===== src/rtl/branch_resolve_unit.sv =====
// SPARC-style Bicc branch resolver. It holds a bank of 4-bit condition-code registers and
// evaluates one branch per cycle, or parks the branch until an in-flight CC write lands.

module branch_cc_reg (
    input  logic       clk,
    input  logic       reset_n,
    input  logic       we,
    input  logic [3:0] wdata,
    output logic [3:0] q
);
    always_ff @(posedge clk or negedge reset_n) begin
        if (!reset_n)
            q <= 4'b0000;
        else if (we)
            q <= wdata;
    end
endmodule

module branch_resolve_unit #(
    parameter  int ADDR_W = 32,
    parameter  int NUM_CC = 2,
    localparam int SEL_W  = (NUM_CC > 1) ? $clog2(NUM_CC) : 1
) (
    input  logic                  clk,
    input  logic                  reset_n,
    input  logic                  cc_we,
    input  logic [SEL_W-1:0]      cc_wsel,
    input  logic [3:0]            cc_wdata,
    input  logic                  cc_pending,
    input  logic                  br_valid,
    input  logic [3:0]            br_cond,
    input  logic                  br_annul,
    input  logic [SEL_W-1:0]      br_ccsel,
    input  logic [ADDR_W-1:0]     br_pc,
    input  logic [ADDR_W-1:0]     br_disp,
    output logic                  br_ready,
    output logic                  res_valid,
    output logic                  res_taken,
    output logic                  res_annul_slot,
    output logic [ADDR_W-1:0]     res_target,
    output logic [4*NUM_CC-1:0]   cc_out
);
    typedef enum logic {IDLE = 1'b0, WAIT = 1'b1} state_t;

    typedef struct packed {
        logic [3:0]        cond;
        logic              annul;
        logic [SEL_W-1:0]  ccsel;
        logic [ADDR_W-1:0] pc;
        logic [ADDR_W-1:0] disp;
    } br_t;

    // Flag order in each register: {V, C, N, Z}.
    function automatic logic cond_taken(input logic [3:0] cond, input logic [3:0] f);
        logic base;
        case (cond[2:0])
            3'd0:    base = 1'b0;
            3'd1:    base = f[0];
            3'd2:    base = f[0] | (f[1] ^ f[3]);
            3'd3:    base = f[1] ^ f[3];
            3'd4:    base = f[2] | f[0];
            3'd5:    base = f[2];
            3'd6:    base = f[1];
            default: base = f[3];
        endcase
        // The upper half of the encoding is the complement; 1000 becomes "always".
        return base ^ cond[3];
    endfunction

    logic [NUM_CC-1:0][3:0] cc_q;

    for (genvar i = 0; i < NUM_CC; i++) begin : g_cc
        branch_cc_reg u_cc (
            .clk     (clk),
            .reset_n (reset_n),
            .we      (cc_we && (cc_wsel == SEL_W'(i))),
            .wdata   (cc_wdata),
            .q       (cc_q[i])
        );
    end

    assign cc_out = cc_q;

    state_t            state_q, state_d;
    br_t               lat_q, lat_d;
    br_t               in_br, cur;
    logic              eval;
    logic              in_range;
    logic [3:0]        flags;
    logic              taken, annul_slot;
    logic [ADDR_W-1:0] target;

    assign in_br = '{cond: br_cond, annul: br_annul, ccsel: br_ccsel, pc: br_pc, disp: br_disp};

    always_comb begin
        cur      = (state_q == IDLE) ? in_br : lat_q;
        in_range = (32'(cur.ccsel) < NUM_CC);
        flags    = 4'b0000;
        if (in_range) begin
            if (cc_we && (cc_wsel == cur.ccsel))
                flags = cc_wdata;
            else
                flags = cc_q[cur.ccsel];
        end
        taken      = cond_taken(cur.cond, flags);
        annul_slot = cur.annul & (~taken | (cur.cond == 4'b1000));
        target     = taken ? (cur.pc + cur.disp) : (cur.pc + ADDR_W'(8));
    end

    always_comb begin
        state_d = state_q;
        lat_d   = lat_q;
        eval    = 1'b0;
        case (state_q)
            IDLE: begin
                if (br_valid) begin
                    if (cc_pending) begin
                        lat_d   = in_br;
                        state_d = WAIT;
                    end else begin
                        eval = 1'b1;
                    end
                end
            end
            WAIT: begin
                if (!cc_pending) begin
                    eval    = 1'b1;
                    state_d = IDLE;
                end
            end
            default: state_d = IDLE;
        endcase
    end

    assign br_ready = (state_q == IDLE);

    always_ff @(posedge clk or negedge reset_n) begin
        if (!reset_n) begin
            state_q <= IDLE;
            lat_q   <= '0;
        end else begin
            state_q <= state_d;
            lat_q   <= lat_d;
        end
    end

    // Result fields only move on a resolve so they stay readable between pulses.
    always_ff @(posedge clk or negedge reset_n) begin
        if (!reset_n) begin
            res_valid      <= 1'b0;
            res_taken      <= 1'b0;
            res_annul_slot <= 1'b0;
            res_target     <= '0;
        end else begin
            res_valid <= eval;
            if (eval) begin
                res_taken      <= taken;
                res_annul_slot <= annul_slot;
                res_target     <= target;
            end
        end
    end
endmodule


===== config.mk =====
export PLATFORM = asap7
export DESIGN_NAME = branch_resolve_unit
export DESIGN_NICKNAME = d
export VERILOG_FILES = /design/src/rtl/branch_resolve_unit.sv
export SDC_FILE = /design/constraint.sdc
export NUM_CORES = 1
export LEC_CHECK = 0
export BUFFER_PORTS_ARGS = -buffer_cell BUFx2_ASAP7_75t_R
export CAP_MARGIN = 20
export CORE_UTILIZATION = 60
export CORNER = WC
export CTS_CLUSTER_SIZE = 20
export DETAILED_ROUTE_END_ITERATION = 12
export PLACE_DENSITY = 0.9
export SKIP_LAST_GASP = 1
export SYNTH_ARGS = -nofsm -noshare
export SYNTH_HDL_FRONTEND = slang
export SYNTH_SLANG_ARGS = --single-unit
export TNS_END_PERCENT = 20

===== constraint.sdc =====
# times in ps, capacitances in fF
create_clock -name clk -period 950 [get_ports clk]
set_input_delay 0 -clock clk [delete_from_list [all_inputs] [get_ports clk]]
set_output_delay 0 -clock clk [all_outputs]
set_load 10 [all_outputs]

===== asap7_excerpts/config.mk =====
# Excerpt of asap7/config.mk
# A value set with ?= is a default, which the design's own settings replace.
export DONT_USE_CELLS          = *x1p*_ASAP7* *xp*_ASAP7*
export DONT_USE_CELLS          += SDF* ICG*
export MIN_ROUTING_LAYER       ?= M2
export MIN_CLK_ROUTING_LAYER   ?= M4
export MAX_ROUTING_LAYER       ?= M7

===== asap7_excerpts/tech.lef =====
# Excerpt of asap7/lef/asap7_tech_1x_201209.lef
LAYER M2
  TYPE ROUTING ;
  DIRECTION HORIZONTAL ;
  WIDTH 0.018 ;
  PITCH 0.045 0.036 ;
END M2
LAYER M3
  TYPE ROUTING ;
  DIRECTION VERTICAL ;
  PITCH 0.036 ;
  WIDTH 0.018 ;
END M3
LAYER M4
  TYPE ROUTING ;
  DIRECTION HORIZONTAL ;
  PITCH 0.048 ;
  WIDTH 0.024 ;
END M4
LAYER M5
  TYPE ROUTING ;
  DIRECTION VERTICAL ;
  PITCH 0.048 ;
  WIDTH 0.024 ;
END M5
LAYER M6
  TYPE ROUTING ;
  DIRECTION HORIZONTAL ;
  PITCH 0.064 ;
  WIDTH 0.032 ;
END M6
LAYER M7
  TYPE ROUTING ;
  DIRECTION VERTICAL ;
  PITCH 0.064 ;
  WIDTH 0.032 ;
  TYPE ROUTING ;
  DIRECTION VERTICAL ;
END M7
# Excerpt of asap7/lef/asap7sc7p5t_28_R_1x_220121a.lef
SITE asap7sc7p5t
  CLASS CORE ;
  SIZE 0.054 BY 0.270 ;
END asap7sc7p5t

===== asap7_excerpts/setRC.tcl =====
# Excerpt of asap7/setRC.tcl
# kohm/um and fF/um, for estimates until the routed wires are extracted.
set_layer_rc -layer M2 -resistance 4.62311E-02 -capacitance 1.84542E-01
set_layer_rc -layer M3 -resistance 3.63251E-02 -capacitance 1.53955E-01
set_layer_rc -layer M4 -resistance 2.03083E-02 -capacitance 1.89434E-01
set_layer_rc -layer M5 -resistance 1.93005E-02 -capacitance 1.71593E-01
set_layer_rc -layer M6 -resistance 1.18619E-02 -capacitance 1.76146E-01
set_layer_rc -layer M7 -resistance 1.25311E-02 -capacitance 1.47030E-01
set_wire_rc -signal -resistance 3.23151E-02 -capacitance 1.73323E-01
set_wire_rc -clock -resistance 5.13971E-02 -capacitance 1.44549E-01

===== asap7_excerpts/cells.lib =====
/* An excerpt, not the whole library; the values are those that the flow read. It holds, for a
   selection of cell families, the type with the most instances after synthesis. Some cells of the
   worst setup path after synthesis are included. Some of that path's arcs have their delay table,
   in full. Where several tables fit an arc's edges, the slowest sets its delay; tables that set no
   delay on this path are left out. All files have the units and conditions of the first. Everything
   else is left out. */
/* asap7/lib/NLDM/asap7sc7p5t_AO_RVT_SS_nldm_211120.lib.gz */
library (asap7sc7p5t_AO_RVT_SS_nldm_211120) {
  delay_model : table_lookup;
  capacitive_load_unit (1,ff);
  leakage_power_unit : "1pW";
  time_unit : "1ps";
  voltage_unit : "1V";
  nom_temperature : 100;
  nom_voltage : 0.63;
  operating_conditions (PVT_0P63V_100C) {
    process : 1;
    temperature : 100;
    voltage : 0.63;
  }
  cell (AO21x1_ASAP7_75t_R) {
    area : 0.08748;
    leakage_power () {
      value : 1595.57;
    }
    pin (Y) {
      direction : output;
      function : "(A1 * A2) + (B)";
      max_capacitance : 46.08;
    }
    pin (A1) {
      direction : input;
      capacitance : 0.514506;
    }
    pin (A2) {
      direction : input;
      capacitance : 0.528252;
    }
    pin (B) {
      direction : input;
      capacitance : 0.529141;
    }
  }
}
/* asap7/lib/NLDM/asap7sc7p5t_INVBUF_RVT_SS_nldm_220122.lib.gz */
library (asap7sc7p5t_INVBUF_RVT_SS_nldm_211120) {
  lu_table_template (delay_template_7x7_x1) {
    variable_1 : input_net_transition;
    variable_2 : total_output_net_capacitance;
  }
  cell (INVx1_ASAP7_75t_R) {
    area : 0.04374;
    leakage_power () {
      value : 707.158;
    }
    pin (Y) {
      direction : output;
      function : "!A";
      max_capacitance : 46.08;
      timing () {
        related_pin : "A";
        timing_sense : negative_unate;
        timing_type : combinational;
        cell_fall (delay_template_7x7_x1) {
          index_1 ("5, 10, 20, 40, 80, 160, 320");
          index_2 ("0.72, 1.44, 2.88, 5.76, 11.52, 23.04, 46.08");
          values ( \
            "8.10077, 11.6397, 18.61, 32.5206, 60.4052, 116.053, 227.272", \
            "10.0385, 13.475, 20.5114, 34.4091, 62.2385, 117.783, 229.035", \
            "13.3213, 17.2632, 24.2587, 38.2193, 66.037, 121.527, 232.688", \
            "17.9629, 23.5335, 31.9242, 45.8725, 73.6283, 129.002, 240.03", \
            "24.2246, 32.2549, 44.0278, 61.344, 89.3587, 144.255, 254.776", \
            "32.7812, 43.8698, 60.0924, 84.6722, 119.795, 176.055, 286.655", \
            "43.8774, 59.4999, 82.2933, 116.631, 166.354, 236.966, 349.355" \
          );
        }
      }
    }
    pin (A) {
      direction : input;
      capacitance : 0.578766;
    }
  }
}
/* asap7/lib/NLDM/asap7sc7p5t_SEQ_RVT_SS_nldm_220123.lib */
library (asap7sc7p5t_SEQ_RVT_SS_nldm_220123) {
  cell (DFFASRHQNx1_ASAP7_75t_R) {
    area : 0.37908;
    leakage_power () {
      value : 4004.39;
    }
    pin (QN) {
      direction : output;
      function : "IQN";
      max_capacitance : 46.08;
    }
    pin (CLK) {
      direction : input;
      capacitance : 0.433982;
    }
    pin (D) {
      direction : input;
      capacitance : 0.527811;
    }
    pin (RESETN) {
      direction : input;
      capacitance : 0.704025;
    }
    pin (SETN) {
      direction : input;
      capacitance : 1.02641;
    }
    ff (IQN,IQNN) {
      clear : "!SETN";
      clocked_on : "CLK";
      next_state : "!D";
      preset : "!RESETN";
    }
  }
}
/* asap7/lib/NLDM/asap7sc7p5t_SIMPLE_RVT_SS_nldm_211120.lib.gz */
library (asap7sc7p5t_SIMPLE_RVT_SS_nldm_211120) {
  lu_table_template (delay_template_7x7_x1) {
    variable_1 : input_net_transition;
    variable_2 : total_output_net_capacitance;
  }
  cell (NAND2x1_ASAP7_75t_R) {
    area : 0.08748;
    leakage_power () {
      value : 1019.9;
    }
    pin (Y) {
      direction : output;
      function : "(!A) + (!B)";
      max_capacitance : 46.08;
    }
    pin (A) {
      direction : input;
      capacitance : 0.924899;
    }
    pin (B) {
      direction : input;
      capacitance : 0.924444;
    }
  }
  cell (NOR2x1_ASAP7_75t_R) {
    area : 0.08748;
    leakage_power () {
      value : 1352.53;
    }
    pin (Y) {
      direction : output;
      function : "(!A * !B)";
      max_capacitance : 46.08;
    }
    pin (A) {
      direction : input;
      capacitance : 0.940205;
    }
    pin (B) {
      direction : input;
      capacitance : 0.955654;
    }
  }
  cell (XOR2x2_ASAP7_75t_R) {
    area : 0.16038;
    pin (Y) {
      direction : output;
      function : "(A * !B) + (!A * B)";
      max_capacitance : 92.16;
      timing () {
        related_pin : "A";
        timing_sense : negative_unate;
        timing_type : combinational;
        when : "B";
        cell_rise (delay_template_7x7_x1) {
          index_1 ("5, 10, 20, 40, 80, 160, 320");
          index_2 ("1.44, 2.88, 5.76, 11.52, 23.04, 46.08, 92.16");
          values ( \
            "47.5605, 53.5612, 63.8942, 82.9844, 120.149, 194.052, 341.592", \
            "49.1874, 55.1275, 65.463, 84.6079, 121.832, 195.676, 343.227", \
            "52.5122, 58.5064, 68.843, 87.9281, 125.101, 199.002, 346.553", \
            "58.6494, 64.6361, 74.9699, 94.0631, 131.24, 205.132, 352.692", \
            "67.591, 73.5733, 83.9488, 103.033, 140.192, 214.093, 361.64", \
            "80.065, 86.0556, 96.3892, 115.474, 152.555, 226.491, 374.028", \
            "97.1441, 103.199, 113.57, 132.699, 169.881, 243.663, 391.264" \
          );
        }
      }
    }
    pin (A) {
      direction : input;
      capacitance : 0.847255;
    }
    pin (B) {
      direction : input;
      capacitance : 0.901156;
    }
  }
}

# [Use of the excerpt's cells after synthesis]
[synth_cell_usage] cell_type="AO21x1" n=168 area_um2=14.697
[synth_cell_usage] cell_type="NOR2x1" n=123 area_um2=10.760
[synth_cell_usage] cell_type="DFFASRHQNx1" n=114 area_um2=43.215
[synth_cell_usage] cell_type="NAND2x1" n=101 area_um2=8.835
[synth_cell_usage] cell_type="INVx1" n=70 area_um2=3.062
[synth_cell_usage] cell_type="XOR2x2" n=38 area_um2=6.094
[synth_cell_usage] cell_type="other types (37)" n=506 area_um2=57.314
[synth_cell_usage] cell_type="all cells" n=1120 area_um2=143.978

# [Slew, load and delay along the worst setup path after synthesis]
# No wires, ideal clock.
[synth_path_start] path_type="flip-flop to flip-flop" launch_clock_arrival_ps=0.0
[synth_path_arcs] cell_type="DFFASRHQNx1" pins="CLK to QN" edges="rise to fall" input_slew_ps=0.0 fanout=6 output_load_fF=13.24 cell_delay_ps=163.9
[synth_path_arcs] cell_type="BUFx6f" pins="A to Y" edges="fall to fall" input_slew_ps=154.8 fanout=10 output_load_fF=6.20 cell_delay_ps=62.8
[synth_path_arcs] cell_type="INVx2" pins="A to Y" edges="fall to rise" input_slew_ps=24.2 fanout=10 output_load_fF=5.87 cell_delay_ps=30.6
[synth_path_arcs] cell_type="BUFx3" pins="A to Y" edges="rise to rise" input_slew_ps=45.6 fanout=10 output_load_fF=6.71 cell_delay_ps=47.8
[synth_path_arcs] cell_type="BUFx2" pins="A to Y" edges="rise to rise" input_slew_ps=38.3 fanout=10 output_load_fF=6.85 cell_delay_ps=54.6
[synth_path_arcs] cell_type="BUFx2" pins="A to Y" edges="rise to rise" input_slew_ps=54.1 fanout=10 output_load_fF=8.41 cell_delay_ps=63.9
[synth_path_arcs] cell_type="OAI21x1" pins="A1 to Y" edges="rise to fall" input_slew_ps=65.3 fanout=2 output_load_fF=2.29 cell_delay_ps=31.0
[synth_path_arcs] cell_type="FAx1" pins="B to CON" edges="fall to rise" input_slew_ps=35.4 fanout=1 output_load_fF=0.58 cell_delay_ps=38.0
[synth_path_arcs] cell_type="INVx1" pins="A to Y" edges="rise to fall" input_slew_ps=53.3 fanout=3 output_load_fF=2.04 cell_delay_ps=30.4
[synth_path_arcs] cell_type="OR3x1" pins="A to Y" edges="fall to fall" input_slew_ps=32.7 fanout=1 output_load_fF=0.95 cell_delay_ps=48.5
[synth_path_arcs] cell_type="AO31x2" pins="A2 to Y" edges="fall to fall" input_slew_ps=21.3 fanout=2 output_load_fF=1.87 cell_delay_ps=34.0
[synth_path_arcs] cell_type="AO31x2" pins="A1 to Y" edges="fall to fall" input_slew_ps=16.5 fanout=4 output_load_fF=2.67 cell_delay_ps=34.0
[synth_path_arcs] cell_type="AO221x1" pins="A2 to Y" edges="fall to fall" input_slew_ps=20.4 fanout=1 output_load_fF=0.51 cell_delay_ps=46.5
[synth_path_arcs] cell_type="AO21x1" pins="A1 to Y" edges="fall to fall" input_slew_ps=17.1 fanout=4 output_load_fF=2.87 cell_delay_ps=45.6
[synth_path_arcs] cell_type="AO221x1" pins="B1 to Y" edges="fall to fall" input_slew_ps=35.5 fanout=1 output_load_fF=0.85 cell_delay_ps=49.9
[synth_path_arcs] cell_type="XOR2x2" pins="A to Y" edges="fall to rise" input_slew_ps=20.5 fanout=1 output_load_fF=0.49 cell_delay_ps=48.7
[synth_path_arcs] cell_type="AND2x2" pins="B to Y" edges="rise to rise" input_slew_ps=13.6 fanout=1 output_load_fF=0.46 cell_delay_ps=27.0
[synth_path_arcs] cell_type="OA22x2" pins="B1 to Y" edges="rise to rise" input_slew_ps=12.7 fanout=1 output_load_fF=0.53 cell_delay_ps=30.5
[synth_capture] arrival_time_ps=887.7 t_required_ps=914.5 path_slack_ps=26.9

==> metrics.txt <==
status finished, violations left; failing checks hold timing; H-Tree Depth 4; deepest clock path buffer count 2; Setup crit start kind flop; flip-flop and latch area about 43 um^2; Setup violations, final 0; Num CTS Buffers 17; Post-CTS Setup Bufs 0; Setup WS pre-CTS around 120 ps; gate count of the mapped netlist about 1,100; number of detailed-route iterations in the first pass 4; fillers 915; Tightest Pin Transition about 240 ps; Multi-input gate area 92.6 um^2; Worst Hold Slack -4.06 ps; CP required approximately 1000 ps; fin crit share approximately 92%; WP buf/inv 2; slew margin rel. 26.4%; clock latency at the later pin of the worst-skew pair ~130 ps; crit end category flop; min-delay worst type input port to asynchronous set/reset pin; Max Freq about 1100 MHz; CTS tree built; Starting Density about 61%; area added between synthesis and finish 29.3%; Detailed Route Iter0 Violations about 400; Avg Cell Area, Syn roughly 0.13 um^2; Top Layer Used M6; overall power 609 uW; die height 17.5 um; final max-slew violation count 0; setup ws final between 70 and 80 ps; aggregate routed wire length 4.17 mm; M4 routed wirelength approximately 650 um; Placed Area between 150 and 200 um^2; top_reg_cell synth DFFASRHQNx1; DR DRC count 0; RSZ-0062 raised after global routing false; vias in the first global route 11,892; Ys Warns 1; WL M3 between 2 and 2.5 mm; Peak supply drop just under 2 mV; FF-to-FF path depth 12; drt wl/cell about 2.4 um; Netlist Area Pre-Place roughly 140 um^2; grt ovf 0; Final min period about 880 ps; setup_tns 0 ps; synthesized flop and latch total between 100 and 150; DIE AREA about 300 um^2; hpwl dp 2.29 mm; clk slew on worst S/H paths 25 ps; Vias/cell 7.61; WP data arrival around 960 ps; DRT antenna net count 0; CP top delay family compound AO/OA/AOI/OAI gates; highest net fanout along the worst path 37; Final Cell Area between 150 and 200 um^2; Power Dens Cells between 3000 and 4000 nW/um^2; first-pass GRT wire length 6.11 mm; Via Count ~13,000; Site Rows 57; maxcap violations 0; synth unique cells 43; register area share after synthesis about 30%; global-route usage over all layers roughly 16%; number of stages on the worst setup path 12; crit-path cells BUFx6f -> BUFx2 -> NAND2x1 -> AO221x1 -> AO221x1 -> OA21x2 -> OA211x2 -> OR3x1 -> AO21x1 -> OA21x2 -> XOR2x2 -> AOI221x1; slowest CP cell DFFASRHQNx1; Hold Vio Cnt, Final 4; Crit Path Category flop to flop; die width about 17 um; placer congestion estimate about 0.6; port bufs roughly 120; M2 wire length between 1 and 1.5 mm; Final nets about 1,700; n_diodes 0; slack of the worst reg-to-reg path ~75 ps; ys async rst share 100%; CTS root buf BUFx4; IO Count 124; share of cells above drive strength 1 a little under half; worst r2r dst res_target[29]$_DFFE_PN0P_; Core Area approximately 240 um^2; worst r2r src state_q$_DFF_PN0_; CTS sink count 114; Fin Clk Skew 8.97 ps; worst stage delay on the critical path ~150 ps; largest net degree at the start of global routing 77; Pleak 1830 nW; hold_buf cts 292
[where the power goes]
| part | switching, mW | internal, mW |
|---|---|---|
| clock | 0.0559 | 0.0736 |
| combinational | 0.177 | 0.144 |
| sequential | 0.0253 | 0.132 |
| total | 0.258 | 0.349 |
[Yosys cell counts (27+ instances only)]
master	instances	share of area, %
MAJx2	27	2.5
AO21x1	168	10
NOR2x1	123	7.5
XNOR2x2	55	6.1
AND3x1	37	2.2
INVx1	70	2.1
DFFASRHQNx1	114	30
OA211x2	27	2.2
BUFx2	41	2.1
XOR2x2	38	4.2
OA21x2	39	2.8
NAND2x1	101	6.1
OR2x2	34	2.1
AND2x2	68	4.1
[worst reg2reg max path, delay by kind of cell, from the launching register on]
family | cells | stage delay, ps
xor gates and xnor gates | 1 | 42
AOI/OAI and AO/OA | 7 | 337
DFF | 1 | 148
and+or+nand+nor | 2 | 109
buffers and inverters | 2 | 196
[final cells by class]
class                   count  share of cell area (%)
flip-flops and latches    114                    23.2
clock inverters            12                   0.744
clock buffers              20                    2.12
inverters                  71                    1.69
tie cells                 114                    2.68
repair buffers            451                    18.0
multi-input cells         872                    49.8
well taps                 114                    1.79
[through the flow]
stage | util (%) | instances
3_5_place_dp | 66.4 | 1423
4_1_cts | 77.7 | 1747
2_1_floorplan | - | 1233
5_1_grt | 78.3 | 1768
3_3_place_gp | 66.4 | 1423
6_report | 78.3 | 1768
[sequential cells by signal, indices dropped and copies added (netlist names)]
signal,cells
res_target,32
g_cc.u_cc.q,8
res_annul_slot,1
res_taken,1
res_valid,1
state_q,1
lat_q,70
[worst max path at each step]
stage	start	end
after global routing	state_q$_DFF_PN0_	res_target[29]$_DFFE_PN0P_
final	state_q$_DFF_PN0_	res_target[29]$_DFFE_PN0P_
after floorplan	state_q$_DFF_PN0_	res_target[30]$_DFFE_PN0P_
after detailed placement	state_q$_DFF_PN0_	res_target[29]$_DFFE_PN0P_
after global placement	state_q$_DFF_PN0_	res_target[29]$_DFFE_PN0P_
after CTS	state_q$_DFF_PN0_	res_target[29]$_DFFE_PN0P_
[routing by layer]
metal  GRT usage, %  vias to the layer above
M1                -                     4741
M3             32.9                     1533
M4             3.67                      188
M7                0                        -
M5             3.47                        6
M6                0                        0
M2             35.4                     6980
[cells in the final DEF, fill, tap and decap left out, drive strengths merged, types with 2 or more instances in the layout]
cell type  Yosys  layout
OAI22          2       2
AND3          38      38
OA22           2       2
AO31           9       9
AOI211         3       3
XOR2          39      39
AND5           3       3
AO32           4       4
TIEHI          1     114
AOI22         10      10
AO211          3       3
OAI21         15      15
AO21         168     168
AOI21         26      26
NAND2        102     102
OR2           34      34
OR4            7       7
DFFASRHQN    114     114
BUF           62     471
AO221          8       8
OA21          39      39
OR3           20      20
NAND3          9       9
NOR2         123     123
AO22           4       4
MAJ           27      27
AOI221         5       5
INV           71      82
AND4          18      18
XNOR2         55      55
AND2          68      68
OA211         27      27
[cells by family after synthesis]
family / after synthesis / synth area share [%]
fa+ha+maj: 28 / 2.60
buf+inv: 133 / 5.62
simple gates: 423 / 26.6
xor+xnor: 94 / 10.5
other cells: 1 / 0.0304
compound gates: 327 / 24.7
flops: 114 / 30.0
(Power assumes the default switching activity.)
